## src/rtl/game_round_sequencer_pkg.sv

```systemverilog
`timescale 1ns/1ps
`default_nettype none
// ============================================================================
// Module  : game_round_sequencer_pkg
// Brief   : Shared types, constants and helpers for the LED memory game.
// Revision: 1.0 - initial release
// ============================================================================
package game_round_sequencer_pkg;

  // Controller states, 3-bit binary encoding
  typedef enum logic [2:0] {
    ST_IDLE     = 3'd0,
    ST_GEN      = 3'd1,
    ST_SHOW_ON  = 3'd2,
    ST_SHOW_OFF = 3'd3,
    ST_WAIT_IN  = 3'd4,
    ST_PAUSE    = 3'd5,
    ST_WIN      = 3'd6,
    ST_LOSE     = 3'd7
  } state_e;

  localparam logic [15:0] LFSR_SEED  = 16'hACE1;
  localparam logic [15:0] LFSR_MASK  = 16'hB400;
  localparam logic [3:0]  LED_ALL_ON = 4'b1111;
  localparam logic [3:0]  LED_LOSE   = 4'b1001;

  // Symbol 0..3 to the LED / button it names
  function automatic logic [3:0] onehot4(input logic [1:0] v);
    onehot4 = 4'b0001 << v;
  endfunction

  // Inverse of onehot4; only meaningful for a single set bit
  function automatic logic [1:0] onehot4_to_sym(input logic [3:0] v);
    case (v)
      4'b0010: onehot4_to_sym = 2'd1;
      4'b0100: onehot4_to_sym = 2'd2;
      4'b1000: onehot4_to_sym = 2'd3;
      default: onehot4_to_sym = 2'd0;
    endcase
  endfunction

  // One step of the right-shifting Galois LFSR
  function automatic logic [15:0] lfsr_next(input logic [15:0] s);
    lfsr_next = s[0] ? ({1'b0, s[15:1]} ^ LFSR_MASK) : {1'b0, s[15:1]};
  endfunction

endpackage : game_round_sequencer_pkg
`default_nettype wire

```

## src/rtl/game_round_sequencer_button_edge_sync.sv

```systemverilog
`timescale 1ns/1ps
`default_nettype none
// ============================================================================
// Module  : button_edge_sync
// Brief   : Two-flop synchroniser per button bit followed by a rising-edge
//           detector. btn_rise is high for one cycle per synced 0->1 step.
// Revision: 1.0 - initial release
// ============================================================================
module button_edge_sync (
  input  logic       osc_clk,
  input  logic       reset_n,
  input  logic [3:0] btn_raw,
  output logic [3:0] btn_sync,
  output logic [3:0] btn_rise
);

  logic [3:0] meta_q, meta_d;
  logic [3:0] sync_q, sync_d;
  logic [3:0] prev_q, prev_d;

  // Shift chain: raw -> meta -> sync -> prev (prev is sync delayed by one)
  always_comb begin
    meta_d = btn_raw;
    sync_d = meta_q;
    prev_d = sync_q;
  end

  // Synchroniser and history flops
  always_ff @(posedge osc_clk or negedge reset_n) begin
    if (!reset_n) begin
      meta_q <= '0;
      sync_q <= '0;
      prev_q <= '0;
    end else begin
      meta_q <= meta_d;
      sync_q <= sync_d;
      prev_q <= prev_d;
    end
  end

  assign btn_sync = sync_q;
  assign btn_rise = sync_q & ~prev_q;

endmodule : button_edge_sync
`default_nettype wire

```

## src/rtl/game_round_sequencer.sv

```systemverilog
`timescale 1ns/1ps
`default_nettype none
// ============================================================================
// Module  : game_round_sequencer
// Brief   : Memory-game controller. Draws a pattern from an LFSR, plays a
//           growing prefix of it on the LEDs, checks the player's presses and
//           finishes in WIN or LOSE.
// Revision: 1.0 - initial release
// ============================================================================
module game_round_sequencer
  import game_round_sequencer_pkg::*;
#(
  parameter int unsigned STEP_CYCLES    = 50_000_000,
  parameter int unsigned GAP_CYCLES     = 12_500_000,
  parameter int unsigned TIMEOUT_CYCLES = 250_000_000,
  parameter int unsigned PAT_LEN        = 4
) (
  input  logic       osc_clk,
  input  logic       reset_n,
  input  logic       start,
  input  logic [3:0] button,
  output logic [3:0] led,
  output logic       busy,
  output logic       win,
  output logic       lose,
  output logic [3:0] level
);

  // One counter serves every interval, so size it for the longest one
  localparam int unsigned MAX_SG  = (STEP_CYCLES > GAP_CYCLES) ? STEP_CYCLES : GAP_CYCLES;
  localparam int unsigned MAX_CYC = (MAX_SG > TIMEOUT_CYCLES) ? MAX_SG : TIMEOUT_CYCLES;
  localparam int unsigned TW      = $clog2(MAX_CYC) + 1;

  localparam logic [TW-1:0] STEP_LAST    = TW'(STEP_CYCLES - 1);
  localparam logic [TW-1:0] GAP_LAST     = TW'(GAP_CYCLES - 1);
  localparam logic [TW-1:0] TIMEOUT_LAST = TW'(TIMEOUT_CYCLES - 1);
  localparam logic [3:0]    LAST_LEVEL   = 4'(PAT_LEN);

  // Button front end
  logic [3:0] btn_sync;
  logic [3:0] btn_rise;

  button_edge_sync u_btn_sync (
    .osc_clk  (osc_clk),
    .reset_n  (reset_n),
    .btn_raw  (button),
    .btn_sync (btn_sync),
    .btn_rise (btn_rise)
  );

  // Registered state
  state_e        state_q, state_d;
  logic [15:0]   lfsr_q, lfsr_d;
  logic [1:0]    pat_q [8];
  logic [1:0]    pat_d [8];
  logic [2:0]    idx_q, idx_d;
  logic [3:0]    level_q, level_d;
  logic [TW-1:0] timer_q, timer_d;
  logic [3:0]    led_q, led_d;
  logic          busy_q, busy_d;
  logic          win_q, win_d;
  logic          lose_q, lose_d;

  // LFSR bit pairs, one candidate symbol per pattern slot
  logic [1:0] lfsr_pairs [8];

  for (genvar g = 0; g < 8; g++) begin : g_lfsr_pairs
    assign lfsr_pairs[g] = lfsr_q[2*g+1 : 2*g];
  end

  // Press classification: exactly one new edge and nothing else held
  logic       press_any;
  logic       press_single;
  logic       press_valid;
  logic [1:0] press_sym;
  logic       press_match;
  logic       step_is_last;
  logic       win_flip;

  always_comb begin
    press_any    = |btn_rise;
    press_single = press_any && ((btn_rise & (btn_rise - 4'd1)) == 4'd0);
    press_valid  = press_single && ((btn_sync & ~btn_rise) == 4'd0);
    press_sym    = onehot4_to_sym(btn_rise);
    press_match  = press_valid && (press_sym == pat_q[idx_q]);
    step_is_last = ({1'b0, idx_q} == (level_q - 4'd1));
  end

  // Next-state, datapath and registered-output computation
  always_comb begin
    state_d  = state_q;
    lfsr_d   = lfsr_next(lfsr_q);
    pat_d    = pat_q;
    idx_d    = idx_q;
    level_d  = level_q;
    timer_d  = timer_q + TW'(1);
    win_flip = 1'b0;

    case (state_q)
      ST_IDLE: begin
        timer_d = '0;
        if (start) state_d = ST_GEN;
      end
      ST_GEN: begin
        pat_d   = lfsr_pairs;
        level_d = 4'd1;
        idx_d   = 3'd0;
        state_d = ST_SHOW_ON;
      end
      ST_SHOW_ON: begin
        if (timer_q == STEP_LAST) state_d = ST_SHOW_OFF;
      end
      ST_SHOW_OFF: begin
        if (timer_q == GAP_LAST) begin
          if (step_is_last) begin
            idx_d   = 3'd0;
            state_d = ST_WAIT_IN;
          end else begin
            idx_d   = idx_q + 3'd1;
            state_d = ST_SHOW_ON;
          end
        end
      end
      ST_WAIT_IN: begin
        // A press takes priority over a timeout in the same cycle
        if (press_any) begin
          timer_d = '0;
          if (!press_match) begin
            state_d = ST_LOSE;
          end else if (!step_is_last) begin
            idx_d = idx_q + 3'd1;
          end else if (level_q == LAST_LEVEL) begin
            state_d = ST_WIN;
          end else begin
            level_d = level_q + 4'd1;
            idx_d   = 3'd0;
            state_d = ST_PAUSE;
          end
        end else if (timer_q == TIMEOUT_LAST) begin
          state_d = ST_LOSE;
        end
      end
      ST_PAUSE: begin
        if (timer_q == GAP_LAST) begin
          idx_d   = 3'd0;
          state_d = ST_SHOW_ON;
        end
      end
      ST_WIN: begin
        if (start) begin
          state_d = ST_GEN;
        end else if (timer_q == STEP_LAST) begin
          timer_d  = '0;
          win_flip = 1'b1;
        end
      end
      ST_LOSE: begin
        timer_d = '0;
        if (start) state_d = ST_GEN;
      end
      default: state_d = ST_IDLE;
    endcase

    // The shared timer restarts on every state change
    if (state_d != state_q) timer_d = '0;

    // Outputs are registered against the state being entered
    case (state_d)
      ST_SHOW_ON: led_d = onehot4(pat_d[idx_d]);
      ST_WAIT_IN: led_d = btn_sync;
      ST_WIN:     led_d = (state_q != ST_WIN) ? LED_ALL_ON : (win_flip ? ~led_q : led_q);
      ST_LOSE:    led_d = LED_LOSE;
      default:    led_d = 4'd0;
    endcase
    busy_d = !((state_d == ST_IDLE) || (state_d == ST_WIN) || (state_d == ST_LOSE));
    win_d  = (state_d == ST_WIN);
    lose_d = (state_d == ST_LOSE);
  end

  // All controller state and outputs
  always_ff @(posedge osc_clk or negedge reset_n) begin
    if (!reset_n) begin
      state_q <= ST_IDLE;
      lfsr_q  <= LFSR_SEED;
      pat_q   <= '{default: 2'b00};
      idx_q   <= '0;
      level_q <= '0;
      timer_q <= '0;
      led_q   <= '0;
      busy_q  <= 1'b0;
      win_q   <= 1'b0;
      lose_q  <= 1'b0;
    end else begin
      state_q <= state_d;
      lfsr_q  <= lfsr_d;
      pat_q   <= pat_d;
      idx_q   <= idx_d;
      level_q <= level_d;
      timer_q <= timer_d;
      led_q   <= led_d;
      busy_q  <= busy_d;
      win_q   <= win_d;
      lose_q  <= lose_d;
    end
  end

  assign led   = led_q;
  assign busy  = busy_q;
  assign win   = win_q;
  assign lose  = lose_q;
  assign level = level_q;

endmodule : game_round_sequencer
`default_nettype wire

```

## config.mk

```make
export PLATFORM = ihp-sg13g2
export DESIGN_NAME = game_round_sequencer
export DESIGN_NICKNAME = d
export VERILOG_FILES = /design/src/rtl/game_round_sequencer_pkg.sv /design/src/rtl/game_round_sequencer_button_edge_sync.sv /design/src/rtl/game_round_sequencer.sv
export SDC_FILE = /design/constraint.sdc
export NUM_CORES = 1
export LEC_CHECK = 0
export ABC_AREA = 1
export BUFFER_PORTS_ARGS = -buffer_cell sg13g2_buf_2
export CORE_UTILIZATION = 60
export DETAILED_ROUTE_END_ITERATION = 10
export GPL_TIMING_DRIVEN = 1
export HOLD_SLACK_MARGIN = 0.08
export PLACE_DENSITY = 0.81
export SYNTH_ARGS = -nofsm -noshare
export SYNTH_HDL_FRONTEND = slang
export SYNTH_SLANG_ARGS = --single-unit
```

## constraint.sdc

```tcl
create_clock -name osc_clk -period 4.7 [get_ports osc_clk]
set_clock_uncertainty 0.1 [all_clocks]
set_input_delay 0 -clock osc_clk [delete_from_list [all_inputs] [get_ports osc_clk]]
set_output_delay 0 -clock osc_clk [all_outputs]
set_load 0.05 [all_outputs]
```

## ihp-sg13g2_excerpts/config.mk

```make
# Some lines of ihp-sg13g2/config.mk
# A value set with ?= is a default, which the design's own settings replace.
export DONT_USE_CELLS += \
sg13g2_lgcp_1 \
sg13g2_sighold \
sg13g2_slgcp_1 \
sg13g2_dfrbp_2
export IO_PLACER_V ?= Metal2
export IO_PLACER_H ?= Metal3
export MIN_ROUTING_LAYER    ?= Metal2
export MAX_ROUTING_LAYER    ?= Metal5
```

## ihp-sg13g2_excerpts/tech.lef

```lef
# Some lines of ihp-sg13g2/lef/sg13g2_tech.lef
LAYER Metal1
  TYPE ROUTING ;
  DIRECTION HORIZONTAL ;
  PITCH 0.42 ;
  WIDTH 0.16 ;
END Metal1
LAYER Metal2
  TYPE ROUTING ;
  DIRECTION VERTICAL ;
  PITCH 0.48 ;
  WIDTH 0.20 ;
END Metal2
LAYER Metal3
  TYPE ROUTING ;
  DIRECTION HORIZONTAL ;
  PITCH 0.42 ;
  WIDTH 0.20 ;
END Metal3
LAYER Metal4
  TYPE ROUTING ;
  DIRECTION VERTICAL ;
  PITCH 0.48 ;
  WIDTH 0.20 ;
END Metal4
LAYER Metal5
  TYPE ROUTING ;
  DIRECTION HORIZONTAL ;
  PITCH 0.42 ;
  WIDTH 0.20 ;
END Metal5
# Some lines of ihp-sg13g2/lef/sg13g2_stdcell.lef
SITE CoreSite
  CLASS CORE ;
  SIZE 0.48 BY 3.78 ;
END CoreSite
```

## ihp-sg13g2_excerpts/setRC.tcl

```tcl
# Some lines of ihp-sg13g2/setRC.tcl
# Resistance in kohm and capacitance in pF, per um of wire. Final timing uses extracted values instead.
set_layer_rc -layer Metal2 -resistance 2.53519E-03 -capacitance 1.69121E-04
set_layer_rc -layer Metal3 -resistance 1.54329E-03 -capacitance 1.82832E-04
set_layer_rc -layer Metal4 -resistance 6.31424E-04 -capacitance 1.66454E-04
set_layer_rc -layer Metal5 -resistance 6.84051E-04 -capacitance 8.57431E-05
set_wire_rc -signal -resistance 2.07259E-03 -capacitance 1.73072E-04
set_wire_rc -clock -resistance 2.48603E-03 -capacitance 1.44812E-04
```

## ihp-sg13g2_excerpts/cells.lib

```liberty
/* Parts of the Liberty data used for synthesis and timing (excerpt, values as in the source).
   Cells: for some kinds of gate, the type with the most total area after synthesis of run 1. Some
   cells of the worst setup path after layout of run 1 are included. Delay tables are given for some
   arcs of that path, cut to the rows and columns near its slews and loads. Of an arc's conditions,
   only those that set its delay on the path are kept. Further tables are examples, with their first
   few index points only. Everything else is left out. */
/* ihp-sg13g2/lib/sg13g2_stdcell_typ_1p20V_25C.lib */
library (sg13g2_stdcell_typ_1p20V_25C) {
  delay_model : table_lookup;
  capacitive_load_unit (1,pf);
  leakage_power_unit : "1pW";
  time_unit : "1ns";
  voltage_unit : "1V";
  nom_temperature : 25;
  nom_voltage : 1.2;
  operating_conditions (sg13g2_stdcell_typ_1p20V_25C) {
    process : 1;
    temperature : 25;
    voltage : 1.2;
  }
  power_lut_template (POWER_7x7ds1) {
    variable_1 : input_transition_time;
    variable_2 : total_output_net_capacitance;
  }
  lu_table_template (TIMING_DELAY_7x7ds1) {
    variable_1 : input_net_transition;
    variable_2 : total_output_net_capacitance;
  }
  power_lut_template (passive_POWER_7x1ds1) {
    variable_1 : input_transition_time;
  }
  cell (sg13g2_a21oi_1) {
    area : 9.072;
    pin (Y) {
      direction : "output";
      function : "!((A1*A2)+B1)";
      max_capacitance : 0.3;
      timing () {
        related_pin : "B1";
        timing_sense : negative_unate;
        timing_type : combinational;
        when : "(A1 * !A2)";
        cell_rise (TIMING_DELAY_7x7ds1) {
          index_1 ("0.0186, 0.0966, 0.174");
          index_2 ("0.001, 0.0234");
          values ( \
            "0.0442518, 0.177882", \
            "0.0714742, 0.213119", \
            "0.0880628, 0.246723" \
          );
        }
      }
    }
    pin (A1) {
      direction : "input";
      capacitance : 0.00301392;
    }
    pin (A2) {
      direction : "input";
      capacitance : 0.00304949;
    }
    pin (B1) {
      direction : "input";
      capacitance : 0.00287829;
    }
  }
  cell (sg13g2_buf_1) {
    area : 7.2576;
    pin (X) {
      direction : "output";
      function : "A";
      max_capacitance : 0.3;
      timing () {
        related_pin : "A";
        timing_sense : positive_unate;
        timing_type : combinational;
        cell_fall (TIMING_DELAY_7x7ds1) {
          index_1 ("0.0186, 0.0966");
          index_2 ("0.001, 0.0234, 0.039, 0.0648");
          values ( \
            "0.0526983, 0.107891, 0.142774, 0.200168", \
            "0.0854813, 0.142136, 0.177085, 0.234525" \
          );
        }
      }
    }
    pin (A) {
      direction : "input";
      capacitance : 0.00226339;
    }
  }
  cell (sg13g2_dfrbpq_1) {
    area : 48.9888;
    cell_leakage_power : 510.516;
    pin (Q) {
      direction : "output";
      function : "IQ";
      max_capacitance : 0.3;
      timing () {
        related_pin : "CLK";
        timing_sense : non_unate;
        timing_type : rising_edge;
        cell_rise (TIMING_DELAY_7x7ds1) {
          index_1 ("0.0186, 0.0966, 0.174");
          index_2 ("0.001, 0.0234");
          values ( \
            "0.156312, 0.221556", \
            "0.193883, 0.259702", \
            "0.219552, 0.28525" \
          );
        }
      }
    }
    pin (CLK) {
      direction : "input";
      capacitance : 0.00276968;
      internal_power () {
        rise_power (passive_POWER_7x1ds1) {
          index_1 ("0.0186, 0.0966, 0.174");
          values ( \
            "0.0110468, 0.0106605, 0.0106869" \
          );
        }
      }
    }
    pin (D) {
      direction : "input";
      capacitance : 0.00141962;
    }
    pin (RESET_B) {
      direction : "input";
      capacitance : 0.00508666;
    }
    ff (IQ,IQN) {
      clear : "RESET_B'";
      clocked_on : "CLK";
      next_state : "D";
    }
  }
  cell (sg13g2_inv_2) {
    area : 7.2576;
    pin (Y) {
      direction : "output";
      function : "!(A)";
      max_capacitance : 0.6;
      timing () {
        related_pin : "A";
        timing_sense : negative_unate;
        timing_type : combinational;
        cell_fall (TIMING_DELAY_7x7ds1) {
          index_1 ("0.0966, 0.174, 0.3294");
          index_2 ("0.001, 0.0468");
          values ( \
            "0.0342181, 0.117249", \
            "0.0429622, 0.15119", \
            "0.0539328, 0.201876" \
          );
        }
      }
    }
    pin (A) {
      direction : "input";
      capacitance : 0.00567488;
    }
  }
  cell (sg13g2_nand2_1) {
    area : 7.2576;
    cell_leakage_power : 81.2456;
    pin (Y) {
      direction : "output";
      function : "!(A*B)";
      max_capacitance : 0.3;
      internal_power () {
        related_pin : "B";
        rise_power (POWER_7x7ds1) {
          index_1 ("0.0186, 0.0966");
          index_2 ("0.001, 0.0234, 0.039");
          values ( \
            "0.00191815, 0.00206323, 0.00203896", \
            "0.00176814, 0.00192937, 0.00193448" \
          );
        }
      }
    }
    pin (A) {
      direction : "input";
      capacitance : 0.00288593;
    }
    pin (B) {
      direction : "input";
      capacitance : 0.00297812;
    }
  }
  cell (sg13g2_nand4_1) {
    area : 10.8864;
    pin (Y) {
      direction : "output";
      function : "!(A*B*C*D)";
      max_capacitance : 0.3;
      timing () {
        related_pin : "B";
        timing_sense : negative_unate;
        timing_type : combinational;
        cell_fall (TIMING_DELAY_7x7ds1) {
          index_1 ("0.0966, 0.174");
          index_2 ("0.001, 0.0234");
          values ( \
            "0.0971045, 0.281225", \
            "0.115536, 0.311595" \
          );
        }
      }
    }
    pin (A) {
      direction : "input";
      capacitance : 0.00287103;
    }
    pin (B) {
      direction : "input";
      capacitance : 0.00301034;
    }
    pin (C) {
      direction : "input";
      capacitance : 0.00302907;
    }
    pin (D) {
      direction : "input";
      capacitance : 0.00299934;
    }
  }
  cell (sg13g2_nor2_1) {
    area : 7.2576;
    cell_leakage_power : 82.9235;
    pin (Y) {
      direction : "output";
      function : "!(A+B)";
      max_capacitance : 0.3;
    }
    pin (A) {
      direction : "input";
      capacitance : 0.00304068;
    }
    pin (B) {
      direction : "input";
      capacitance : 0.00291906;
    }
  }
  cell (sg13g2_nor2b_1) {
    area : 9.072;
    pin (Y) {
      direction : "output";
      function : "!(A+!B_N)";
      max_capacitance : 0.3;
      timing () {
        related_pin : "B_N";
        timing_sense : positive_unate;
        timing_type : combinational;
        cell_fall (TIMING_DELAY_7x7ds1) {
          index_1 ("0.0186, 0.0966");
          index_2 ("0.001, 0.0234, 0.039");
          values ( \
            "0.0589287, 0.112919, 0.147915", \
            "0.0923238, 0.147495, 0.182569" \
          );
        }
      }
    }
    pin (A) {
      direction : "input";
      capacitance : 0.00292348;
    }
    pin (B_N) {
      direction : "input";
      capacitance : 0.00226593;
    }
  }
}
```

======== After elaboration in Yosys (flattened, before gate mapping) ========
Cells that the tools add are included.
word-level totals
  input port bits ......................... 7
  output and inout port bits .............. 11
  logic and storage cells ................. 123
  bits in registers ....................... 90
cells by class
  shift-type cells ........................ 1
  muxes and demuxes ....................... 44
  order comparisons ....................... 2
  reductions and logical operators ........ 15
  equal/unequal tests ..................... 27
  $add $sub $neg .......................... 5
  bitwise logic cells ..................... 9
operators with widths
  operator                 number
  $mux W29                 4
  $pmux W29 S3             1
  $mux W3                  16
  $mux W16                 2
  $add A29 B1 Y29 const B  1
  $eq A29 B24 Y1 const B   1
  $eq A29 B26 Y1 const B   1
  $eq A29 B28 Y1 const B   1
  $mux W4                  6
  $eq A3 B3 Y1 const B     7
  $pmux W3 S6              1
  $pmux W4 S4              1
  $and A4 B4 Y4            3
  $bmux W2 S3              2
  $not A3 Y4               3
  $not A4 Y4               3
  $pmux W3 S4              1
  $mux W2                  5
  $eq A3 B2 Y1 const B     3
  $eq A4 B3 Y1 const B     2
  $ge A4 B4 Y1 const B     2
  $logic_not A4 Y1         2
  $ne A2 B2 Y1 const B     4
  $pmux W4 S2              1
  23 further kinds         30

======== Longest topological paths before layout ========
Gate-level depths: netlist of run 1.
  depth in word-level cells ............... 17
  gate-level depth with buffers ........... 23
  gate-level depth less buffers ........... 23

======== Modules after synthesis ========
Synthesis of run 1 repeated with hierarchy kept, for this count alone.
second synthesis, totals
  cells, all modules ...................... 574
  area total of the unflattened synthesis .. 8447.7 sq um
by module, submodules not included
  module                cells each  instances  area each (sq um)  sequential area each (sq um)
  game_round_sequencer  554         1          7787.3             3821.1
  button_edge_sync      20          1          660.4              587.9

======== Worst setup path after synthesis of run 1 ========
OpenSTA, ideal clock, no wires.
  path kind ............................... register to register
  start point ............................. reg level_q[0] (netlist: level[0])
  end point ............................... reg timer_q[8]
  cell stages (with the launch flop) ...... 17
  period minus slack after synthesis ...... 1.937 ns
  arrival time ............................ 1.708 ns
  slack ................................... 2.763 ns
  cells stage by stage .................... dfrbpq_1 nor2_1 nand2_1 o21ai_1 nor2b_1 a21oi_1 nand2b_2 nor2_1 nor2_1 nor4_1 nand2_2 a22oi_1 nand2_1 a21oi_1 inv_2 buf_4 nor3_1
between the ends
  word-level cells in the longest chain between the ends .. 8
RTL lines
  what                                                  line                                                     RTL
  from (decl)                                           game_round_sequencer.sv:57                               logic [3:0] level_q, level_d;
  from (signal assigned)                                game_round_sequencer.sv:198                              level_q <= level_d;
  $sub A4 B1 Y4 / $eq A4 B3 Y1 (equally long branches)  game_round_sequencer.sv:86, game_round_sequencer.sv:132
  $eq A3 B4 Y1 / $mux W2 (equally long branches)        game_round_sequencer.sv:86, game_round_sequencer.sv:132
  $mux W3                                               game_round_sequencer.sv:130                              end else if (!step_is_last) begin
  $mux W3                                               game_round_sequencer.sv:128                              if (!press_match) begin
  $mux W3                                               game_round_sequencer.sv:126                              if (press_any) begin
  $pmux W3 S6 (*)                                       game_round_sequencer.sv:99                               case (state_q)
  net state_d[1]                                        game_round_sequencer.sv:52                               state_e state_q, state_d;
  $ne A3 B3 Y1 (*)                                      game_round_sequencer.sv:165                              if (state_d != state_q) timer_d = '0;
  $mux W29 (*)                                          game_round_sequencer.sv:165
  net timer_d[8]                                        game_round_sequencer.sv:58                               logic [TW-1:0] timer_q, timer_d;
  to (signal assigned)                                  game_round_sequencer.sv:199                              timer_q <= timer_d;
  to (decl)                                             game_round_sequencer.sv:58
The timed path passes the listed nets; every way through them passes the cells marked *.
A chain may end at the register's enable or synchronous reset.

======== Worst setup path after layout of run 1 ========
  start point ............................. reg idx_q[1]
  end point ............................... reg timer_q[5]
between the ends
  word-level cells in the longest chain between the ends .. 11
RTL lines
  what                                         line                         RTL
  from (decl)                                  game_round_sequencer.sv:56   logic [2:0] idx_q, idx_d;
  from (signal assigned)                       game_round_sequencer.sv:197  idx_q <= idx_d;
  $not A3 Y4 (not written as such)             game_round_sequencer.sv:85   press_match = press_valid && (press_sym == pat_q[idx_q]);
  $bmux W2 S3                                  game_round_sequencer.sv:85
  $mux W2 (not written as such) (2 in series)  game_round_sequencer.sv:85
  $eq A2 B2 Y1                                 game_round_sequencer.sv:85
  $logic_and A1 B1 Y1                          game_round_sequencer.sv:85
  $mux W3                                      game_round_sequencer.sv:128
  $mux W3                                      game_round_sequencer.sv:126
  $pmux W3 S6 (*)                              game_round_sequencer.sv:99
  $ne A3 B3 Y1 (*)                             game_round_sequencer.sv:165
  $mux W29 (*)                                 game_round_sequencer.sv:165
  net timer_d[5]                               game_round_sequencer.sv:58
The timed path passes the listed nets; every way through them passes the cells marked *. The select of a mux whose other input is x is not followed.

======== Cells and area after synthesis of run 1, for the excerpt's cell types ========
cells by type
  cell type                      number  area of all instances (sq um)
  dfrbpq_1                       90      4409.0
  nand2_1                        82      595.1
  nor2_1                         82      595.1
  a21oi_1                        24      217.7
  nor2b_1                        11      99.8
  buf_1                          10      72.6
  nand4_1                        6       65.3
  inv_2                          4       29.0
  types not in the excerpt (23)  259     2249.7
  all cells                      568     8333.4

======== Worst setup path after layout of run 1, arc by arc ========
With extracted wires. A load is pins plus wire; the timer also models wire resistance, so a delay can differ from the table's value at that load.
launch
  path kind ............................... register to register
  clock arrival at the launching flip-flop .. 0.3415 ns
arcs
  cell type  pins      edges         input wire delay (ns)  input transition (ns)  load capacitance (pF)  cell delay (ns)  output arrival (ns)
  dfrbpq_1   CLK -> Q  rise -> rise  0.0000                 0.0364                 0.0068                 0.1818           0.5233
  buf_1      A -> X    rise -> rise  0.0000                 0.0381                 0.0388                 0.1666           0.6899
  inv_2      A -> Y    rise -> fall  0.0004                 0.1632                 0.0220                 0.0896           0.7799
  nor2_1     B -> Y    fall -> rise  0.0001                 0.0662                 0.0135                 0.1273           0.9074
  nand2_1    A -> Y    rise -> fall  0.0001                 0.1301                 0.0029                 0.0690           0.9765
  nor2b_1    B_N -> Y  fall -> fall  0.0000                 0.0486                 0.0042                 0.0796           1.0561
  nand2_1    A -> Y    fall -> rise  0.0000                 0.0276                 0.0089                 0.0485           1.1046
  nand2_1    A -> Y    rise -> fall  0.0001                 0.0538                 0.0035                 0.0519           1.1566
  nand2_1    A -> Y    fall -> rise  0.0000                 0.0379                 0.0039                 0.0368           1.1934
  nand2_1    A -> Y    rise -> fall  0.0000                 0.0299                 0.0034                 0.0440           1.2375
  nor2b_1    A -> Y    fall -> rise  0.0000                 0.0341                 0.0105                 0.0974           1.3349
  nand4_1    B -> Y    rise -> fall  0.0000                 0.1064                 0.0041                 0.1249           1.4598
  nand2_1    B -> Y    fall -> rise  0.0000                 0.0892                 0.0083                 0.0758           1.5356
  nand3_1    A -> Y    rise -> fall  0.0000                 0.0573                 0.0206                 0.1806           1.7163
  a22oi_1    A1 -> Y   fall -> rise  0.0002                 0.1894                 0.0037                 0.1188           1.8353
  nand2_1    A -> Y    rise -> fall  0.0000                 0.0798                 0.0089                 0.0862           1.9215
  a21oi_1    B1 -> Y   fall -> rise  0.0001                 0.0693                 0.0188                 0.1719           2.0934
  inv_2      A -> Y    rise -> fall  0.0004                 0.1792                 0.0148                 0.0762           2.1701
  buf_1      A -> X    fall -> fall  0.0001                 0.0541                 0.0224                 0.1209           2.2910
  buf_1      A -> X    fall -> fall  0.0003                 0.0777                 0.0290                 0.1462           2.4376
  nor3_1     C -> Y    fall -> rise  0.0001                 0.0959                 0.0032                 0.0999           2.5376
end of the path
  arrival time ............................ 2.5376 ns
  required time ........................... 4.8027 ns
  slack ................................... 2.2651 ns

==> flow_summary_export.csv, run 1 <==
group,metric,value,unit
status,outcome,"finished, violations left",
status,violations,"max-fanout violations",
floorplanning,nWellTaps,0,
global_routing,grt_use_metal3,0.1222,
detailed_routing,dr.pass1.iters,4,
hold_path,holdCritPathClass,"register to register",
global_routing,grt_pass1_vias,3988,
pwr,leakage,311.5,nW
cells_and_area,n_antenna_cell,0,
worst_setup_path,crit_fanout,8,
worst_setup_path,worstSetupStartpointType,"register",
synth,synth_cell_types,31,
sta,finalHoldViolations,0,
global_routing,top_usage_layer,"Metal2",
worst_setup_path,rrSetupSlack,2270,ps
sta,slew_violations,0,
worst_setup_path,cp-startpoint,"idx_q[1]$_DFF_PN0_",
detailed_routing,drtIter0Drc,240,
synth,ys_seq_area_frac,0.5291,
floorplanning,die_area,23360,sq um
synth,yosysTopAreaCell,"dfrbpq_1",
pwr,ir_worst_vdd,5893,uV
synth,synth-seq-cells,90,
synth,netlist_instances,568,
detailed_routing,wl,14070,microns
cells_and_area,final_cell_count_no_fill,630,
floorplanning,num_rows,30,
global_routing,metal4_usage,0.01036,
clock_tree,root_buffer,"buf_4",
global_routing,antenna_found_initial,0,
floorplanning,fp.dieH,152.9,microns
worst_setup_path,max_stage_delay,180,ps
worst_setup_path,worst_ep_arrival_time,2540,ps
synth,yosys_warnings,1,
pwr,power_density,231.0,nW/um^2
clock_tree,clk_latency,340,ps
cells_and_area,drive_above_1_share,0.1063,
placement,dp.cells,597,
sta,setup_tns,0,ps
sta,tightest_slew,308.4,ps
sta,rsz0062_at_grt,"false",
global_routing,grt_use_metal2,0.2305,
placement,dpl.hpwl,10770,microns
placement,place_congestion,0.4799,
synth,synth_area,8334,sq um
synth,synth_nets,575,
sta,fin_crit_sh,0.5181,
worst_setup_path,reg2reg_from,"idx_q[1]$_DFF_PN0_",
floorplanning,die_w,152.9,microns
detailed_routing,antenna_left,0,
clock_tree,clock_path_buffers,2,
global_routing,grt_usage,0.08709,
worst_setup_path,required,4800,ps
sta,setup_viol,0,
sta,slew_headroom,0.8770,
detailed_routing,vias,3898,
worst_setup_path,endpoint_kind,"register",
clock_tree,clkSlewWorstSetupHoldPaths,40,ps
worst_setup_path,cp_cell_sequence,"buf_1 -> inv_2 -> nor2_1 -> nand2_1 -> nor2b_1 -> nand2_1 -> nand2_1 -> nand2_1 -> nand2_1 -> nor2b_1 -> nand4_1 -> nand2_1 -> nand3_1 -> a22oi_1 -> nand2_1 -> a21oi_1 -> inv_2 -> buf_1 -> buf_1 -> nor3_1",
sta,fin_crit,2435,ps
worst_setup_path,r2r-end,"timer_q[5]$_DFF_PN0_",
clock_tree,cts_resized,0,
synth,syn_area_per_cell,14.67,sq um
floorplanning,io_pins,18,
placement,io_buffers,17,
clock_tree,cts_max_level,4,
synth,synth_ff_type,"dfrbpq_1",
cells_and_area,area_delta_synth_final,9.623,%
worst_setup_path,rr_worst_depth,20,
sta,timing.fmax,0.4107,GHz
floorplanning,start_util,0.6275,
cells_and_area,nFillCells,611,
synth,synth_area_leaders,"dfrbpq_1 53%, nand2_1 7.1%, nor2_1 7.1%",
cells_and_area,nets,633,
sta,drv_fanout,1,
global_routing,grt_pass1_wl,23780,microns
clock_tree,cts_tree,"built",
floorplanning,design.core.area,13280,sq um
detailed_routing,drc,0,
global_routing,grt_max_degree,17,
worst_setup_path,path_common_cell,"nand2_1",
detailed_routing,routedWlPerCell,22.33,microns
clock_tree,clock-sinks,90,
worst_setup_path,cp_slowest_cell,"dfrbpq_1",
global_routing,gr-total-overflow,0,
run,maxCapViolCount,0,
detailed_routing,viasPerCell,6.187,
synth,synth_top_area_frac,0.5291,
clock_tree,cts_buffers,17,
worst_setup_path,crit_type,"register to register",
worst_setup_path,setup.worst_path.end,"timer_q[5]$_DFF_PN0_",
## per-stage QoR
| step | worst slack [ps] | util | total power [mW] | hold WS [ps] | area (sq um) |
|---|---|---|---|---|---|
| after floorplan | 2763 | - | 1.539 | -67.77 | 8334 |
| after global placement | 2434 | 0.6436 | 1.643 | -8.108 | 8548 |
| after detailed placement | 2304 | 0.6436 | 1.659 | -8.411 | 8548 |
| after CTS | 2296 | 0.6878 | 2.120 | 94.09 | 9136 |
| after global routing | 2016 | 0.6878 | 2.219 | 97.68 | 9136 |
| final | 2265 | 0.6878 | 2.111 | 94.74 | 9136 |
## synth_stat cells (2+ instances only)
library cell and number:
a21o_1 8, nor3_1 35, nor2b_1 11, nor2_2 4, o21ai_1 22, nor3_2 2, a221oi_1 2, xor2_1 3
dfrbpq_1 90, nor2_1 82, nor2b_2 6, inv_1 87, buf_1 10, a22oi_1 3, a21oi_1 24, buf_2 2
nor4_1 5, nand2_2 15, nand2_1 82, nand4_1 6, xnor2_1 5, inv_2 4, and2_1 3, nand3_1 46
nand2b_1 5
## area by class of cell
type                    instances  area [sq um]  area share
flip-flops and latches         90          4409      0.4826
repair buffers                 53         506.2     0.05541
inverters                      91         502.6     0.05501
clock buffers                  17         391.9     0.04290
multi-input cells             373          3293      0.3605
clock inverters                 6         32.66    0.003575
## worst max-delay path, delay by kind of cell (launching register included)
kind	cells	cell delay (ps)
AO/OA/AOI/OAI	2	290
AND/OR/NAND/NOR	13	1130
flip-flops	1	180
buffers and inverters	5	610
## where the power goes
group | internal, mW | switching, mW
registers | 1.16 | 0.0467
logic | 0.148 | 0.305
clock network | 0.261 | 0.192
total | 1.57 | 0.544
## cell families after synthesis
| logic type | Yosys count | synth area share |
|---|---|---|
| compound gates | 59 | 0.06966 |
| xor+xnor | 8 | 0.01393 |
| buf+inv | 105 | 0.07577 |
| flops | 90 | 0.5291 |
| simple gates | 306 | 0.3116 |
## metal layers
layer | wire length, microns | part of all wire
Metal2 | 7577 | 0.54
Metal3 | 5447 | 0.39
Metal5 | 12 | 0.00085
Metal4 | 1033 | 0.073
## registers in the layout (all words and copies together) (netlist names)
register             flops
level                    4
u_btn_sync.prev_q        4
u_btn_sync.btn_sync      4
timer_q                 29
state_q                  3
led                      4
pat_q                   16
idx_q                    3
u_btn_sync.meta_q        4
lose                     1
win                      1
busy                     1
lfsr_q                  16
## worst min path at each step
stage                                    from                          endpoint  slack, ps  cells past startpoint
2_1_floorplan                       button[0]    u_btn_sync.meta_q[0]$_DFF_PN0_        -70                      0
3_3_place_gp                        button[0]    u_btn_sync.meta_q[0]$_DFF_PN0_         -8                      1
3_5_place_dp                        button[3]    u_btn_sync.meta_q[3]$_DFF_PN0_         -8                      1
4_1_cts        u_btn_sync.meta_q[0]$_DFF_PN0_  u_btn_sync.btn_sync[0]$_DFF_PN0_         90                      0
5_1_grt        u_btn_sync.meta_q[3]$_DFF_PN0_  u_btn_sync.btn_sync[3]$_DFF_PN0_        100                      0
6_report       u_btn_sync.meta_q[3]$_DFF_PN0_  u_btn_sync.btn_sync[3]$_DFF_PN0_         90                      0
## what timing repair did
item | in CTS | in global routing
setup buffers | 0 | 0
endpoints found under the setup margin | 0 | 0
hold endpoints to repair | 42 | 0
hold buffers | 10 | 0
## placed cells by master, fill, tap and decap left out
cell	synthesis	final
nor2_2	4	4
inv_2	4	4
or4_1	1	1
dfrbpq_1	90	90
a21oi_1	24	24
nor2b_2	6	6
xnor2_1	5	5
buf_4	1	1
o21ai_1	22	22
buf_2	2	17
a22oi_1	3	3
buf_1	10	26
and2_1	3	3
buf_8	1	16
nand2_1	82	82
nor4_1	5	5
xor2_1	3	3
nor2b_1	11	11
nand3b_1	1	1
nand2b_1	5	5
inv_1	87	93
nand3_1	46	46
a21o_1	8	8
nand2b_2	1	1
a221oi_1	2	2
nor2_1	82	82
nor3_1	35	35
dlygate4sd3_1	0	10
nor3_2	2	2
nor4_2	1	1
nand4_1	6	6
nand2_2	15	15
(Power assumes the default switching activity.)
==> run 2: changes to the inputs <==
--- a/config.mk
+++ b/config.mk
@@ -5,7 +5,7 @@
 export SDC_FILE = /design/constraint.sdc
 export NUM_CORES = 1
 export LEC_CHECK = 0
-export ABC_AREA = 1
+export ABC_AREA = 0
 export BUFFER_PORTS_ARGS = -buffer_cell sg13g2_buf_2
 export CORE_UTILIZATION = 60
 export DETAILED_ROUTE_END_ITERATION = 10
==> constraint.sdc (replaced) <==
create_clock -name osc_clk -period 2.4 [get_ports osc_clk]
set_clock_uncertainty 0.1 [all_clocks]
set_input_delay 0 -clock osc_clk [delete_from_list [all_inputs] [get_ports osc_clk]]
set_output_delay 0 -clock osc_clk [all_outputs]
set_load 0.05 [all_outputs]
==> run 2 against run 1 <==
  * The run still ends with max-fanout violations unresolved
  * Synthesized cell count is 19% lower
  * Maximum frequency is 6.3% higher
  * First-iteration DRC count is 7.9% lower
  * Final cell count is 17% lower
  * Die area hardly changed
  * Utilization is 0.66 points lower
  * Global-route usage is 0.85 points lower
  * Via count is 12% lower
  * Clock-buffer cell count stayed put
  * Worst setup slack worse by 2200 ps
  * Largest cell class unchanged
==> flow_summary_export.csv, run 2 <==
group,metric,value,unit
status,outcome,"finished, violations left",
status,violations,"max-fanout violations",
pwr,pwr-share-seq,0.588,
worst_setup_path,worstSetupStartpointType,"register",
detailed_routing,drc,0,
hold_path,min-delay-start,"u_btn_sync.meta_q[1]$_DFF_PN0_",
synth,synth_cell_types,36,
cells_and_area,nets,528,
synth,synth_area,8335,sq um
pwr,leakage,323.6,nW
detailed_routing,routed-wl-metal3,5467,microns
synth,yosys_warnings,1,
sta,tightest_slew,307.1,ps
clock_tree,clk_latency,330,ps
synth,synth_ff_type,"dfrbpq_1",
synth,post-synth-top-count-cell,"dfrbpq_1",
synth,yosys.area_share.simple,0.2260,
worst_setup_path,rr_worst_depth,12,
synth,synth-xor-area-share,0.06792,
sta,timing.fmax,0.4368,GHz
cells_and_area,final_common_cell,"dfrbpq_1",
worst_setup_path,worst_ep_arrival_time,2380,ps
floorplanning,start_util,0.6250,
detailed_routing,dr.pass1.iters,4,
clock_tree,clock_path_buffers,2,
worst_setup_path,crit_fanout,5,
global_routing,antenna_found_initial,0,
synth,netlist_instances,458,
detailed_routing,drtIter0Drc,221,
global_routing,grt_pass1_wl,21330,microns
floorplanning,nWellTaps,0,
run,maxCapViolCount,0,
placement,placedInstanceArea,8413,sq um
clock_tree,root_buffer,"buf_4",
floorplanning,fp.dieH,152.9,microns
pwr,switching_share,0.2283,
synth,synth_nets,465,
global_routing,gr-total-overflow,0,
synth,synth-seq-cells,90,
floorplanning,design.core.area,13340,sq um
cells_and_area,top_regs,"timer_q: 29 flops, lfsr_q: 16 flops, pat_q: 16 flops",
placement,dpl.hpwl,9786,microns
cells_and_area,drive_above_1_share,0.1257,
placement,dp.cells,486,
pwr,power_density,446.6,nW/um^2
synth,synth-compound-area-share,0.06091,
sta,drv_fanout,1,
pwr,ir_worst_vdd,7508,uV
sta,finalHoldViolations,0,
floorplanning,io_pins,18,
placement,io_buffers,17,
detailed_routing,wl_metal4,842,microns
sta,fin_crit_sh,0.9540,
worst_setup_path,required,2490,ps
synth,synth_mux_area_frac,0.05312,
sta,slew_headroom,0.8775,
placement,place_congestion,0.5114,
worst_setup_path,r2r-end,"led[2]$_DFFE_PN0P_",
cells_and_area,largest_register,"timer_q",
detailed_routing,wl,13040,microns
detailed_routing,routedWlPerCell,24.83,microns
pwr,switchingPower,926.1,uW
global_routing,grt_usage,0.07863,
cells_and_area,final_cell_count_no_fill,525,
synth,synth_area_leaders,"dfrbpq_1 53%, nor2_1 3.9%, mux2_1 3.5%",
synth,synth_comb_area_leader,"simple AND/OR/NAND/NOR gates",
cells_and_area,fin_area,9085,sq um
floorplanning,num_rows,30,
cells_and_area,final_cell_mix,"89 x dfrbpq_1, 45 x nor2_1, 39 x inv_1",
cells_and_area,largest_register_ffs,29,
worst_setup_path,rrSetupSlack,110,ps
cells_and_area,n_antenna_cell,0,
global_routing,grt_pass1_vias,3386,
floorplanning,die_w,152.9,microns
clock_tree,cts_buffers,17,
sta,setup_viol,0,
sta,slew_violations,0,
synth,yosys-top-cells-count,"90 x dfrbpq_1, 45 x nor2_1, 36 x nand2_1",
clock_tree,cts_max_level,4,
pwr,p_comb_frac,0.196,
detailed_routing,drt-metal2-wl,6651,microns
worst_setup_path,crit_type,"register to register",
worst_setup_path,reg2reg_from,"timer_q[26]$_DFF_PN0_",
synth,syn_area_per_cell,18.20,sq um
sta,fin_crit,2290,ps
synth,ys_seq_area_frac,0.5290,
sta,hold_ws,94.37,ps
detailed_routing,vias,3434,
synth,synth_top_area_frac,0.5290,
hold_path,whs_path_depth,0,
worst_setup_path,endpoint_kind,"register",
hold_path,holdCritPathClass,"register to register",
detailed_routing,viasPerCell,6.541,
floorplanning,die_area,23370,sq um
pwr,clockPowerShare,0.216,
clock_tree,clkSlewWorstSetupHoldPaths,30,ps
synth,yosysTopAreaCell,"dfrbpq_1",
clock_tree,clock-sinks,90,
pwr,p_int,3.130,mW
cells_and_area,area_delta_synth_final,8.990,%
detailed_routing,antenna_left,0,
sta,setup_tns,0,ps
hold_path,hold_end,"u_btn_sync.btn_sync[1]$_DFF_PN0_",
clock_tree,cts_tree,"built",
global_routing,grt_max_degree,17,
## run 2: changes by cell type after synthesis, sizes merged, moves of 16 or more
cell / delta
inv: -58
mux2: +16
nand2: -61
nand3: -33
nor2: -30
nor3: -22
xor2: +16
## run 2: worst max path at each step
stage	startpoint	endpoint	slack [ps]	depth (start not counted)
after floorplan	level[2]$_DFFE_PN0P_	led[2]$_DFFE_PN0P_	370	13
after global placement	idx_q[0]$_DFF_PN0_	timer_q[1]$_DFF_PN0_	100	12
after detailed placement	idx_q[0]$_DFF_PN0_	timer_q[1]$_DFF_PN0_	20	12
after CTS	idx_q[0]$_DFF_PN0_	timer_q[1]$_DFF_PN0_	8	12
after global routing	timer_q[26]$_DFF_PN0_	led[2]$_DFFE_PN0P_	-10	12
final	timer_q[26]$_DFF_PN0_	led[2]$_DFFE_PN0P_	110	12
## run 2: kinds of logic after synthesis
kind of cell              Yosys count
xor gates and xnor gates           39
AOI/OAI and AO/OA                  50
muxes                              20
DFF                                90
and+or+nand+nor                   201
buffers and inverters              58
## run 2: layout make-up
| type | instances | area (sq um) |
|---|---|---|
| multi-input combinational | 310 | 3417 |
| timing repair buffer | 69 | 653.2 |
| sequential | 90 | 4411 |
| fill | 597 | 4251 |
| clock inverter | 6 | 32.66 |
| inverter | 33 | 179.6 |
| clock buffer | 17 | 391.9 |
## run 2: power groups by stage
stage,logic (mW),clock network (mW),registers [mW]
floorplan,0.577,0,2.43
global placement,0.738,0,2.40
detailed placement,0.761,0,2.40
CTS,0.775,0.887,2.39
global route,0.879,0.943,2.40
finish,0.795,0.876,2.39
## run 2: critical path, stage by stage (launching register included)
cell      delay (ps)
dfrbpq_1         220
or3_1            170
nor4_2           190
and4_1           210
nand2b_2          90
o21ai_1          170
a21oi_1          110
a21o_2           170
buf_1            100
mux2_1           140
mux4_1           250
or3_1            170
a22oi_1           80
## run 2: metal layers
layer / global-route usage / part of all wire / up-vias
Metal5: 0 / 0.0058 / -
Metal4: 0.001364 / 0.065 / 6
Metal3: 0.1164 / 0.42 / 125
Metal2: 0.2080 / 0.51 / 1563
Metal1: - / - / 1740
## run 2: what timing repair did
action / 4_1_cts / 5_1_grt
hold buffers: 10 / 0
resized for setup: 0 / 7
setup endpoints to repair: 0 / 29
setup buffers: 0 / 6
hold endpoints to repair: 30 / 0
## run 2: through the flow
step                worst slack [ps]    util  power [mW]
finish                         110.4  0.6812       4.057
global route                  -12.37  0.6812       4.226
CTS                            7.780  0.6750       4.049
detailed placement             23.86  0.6309       3.165
global placement               98.09  0.6309       3.139
floorplan                      373.1       -       3.004
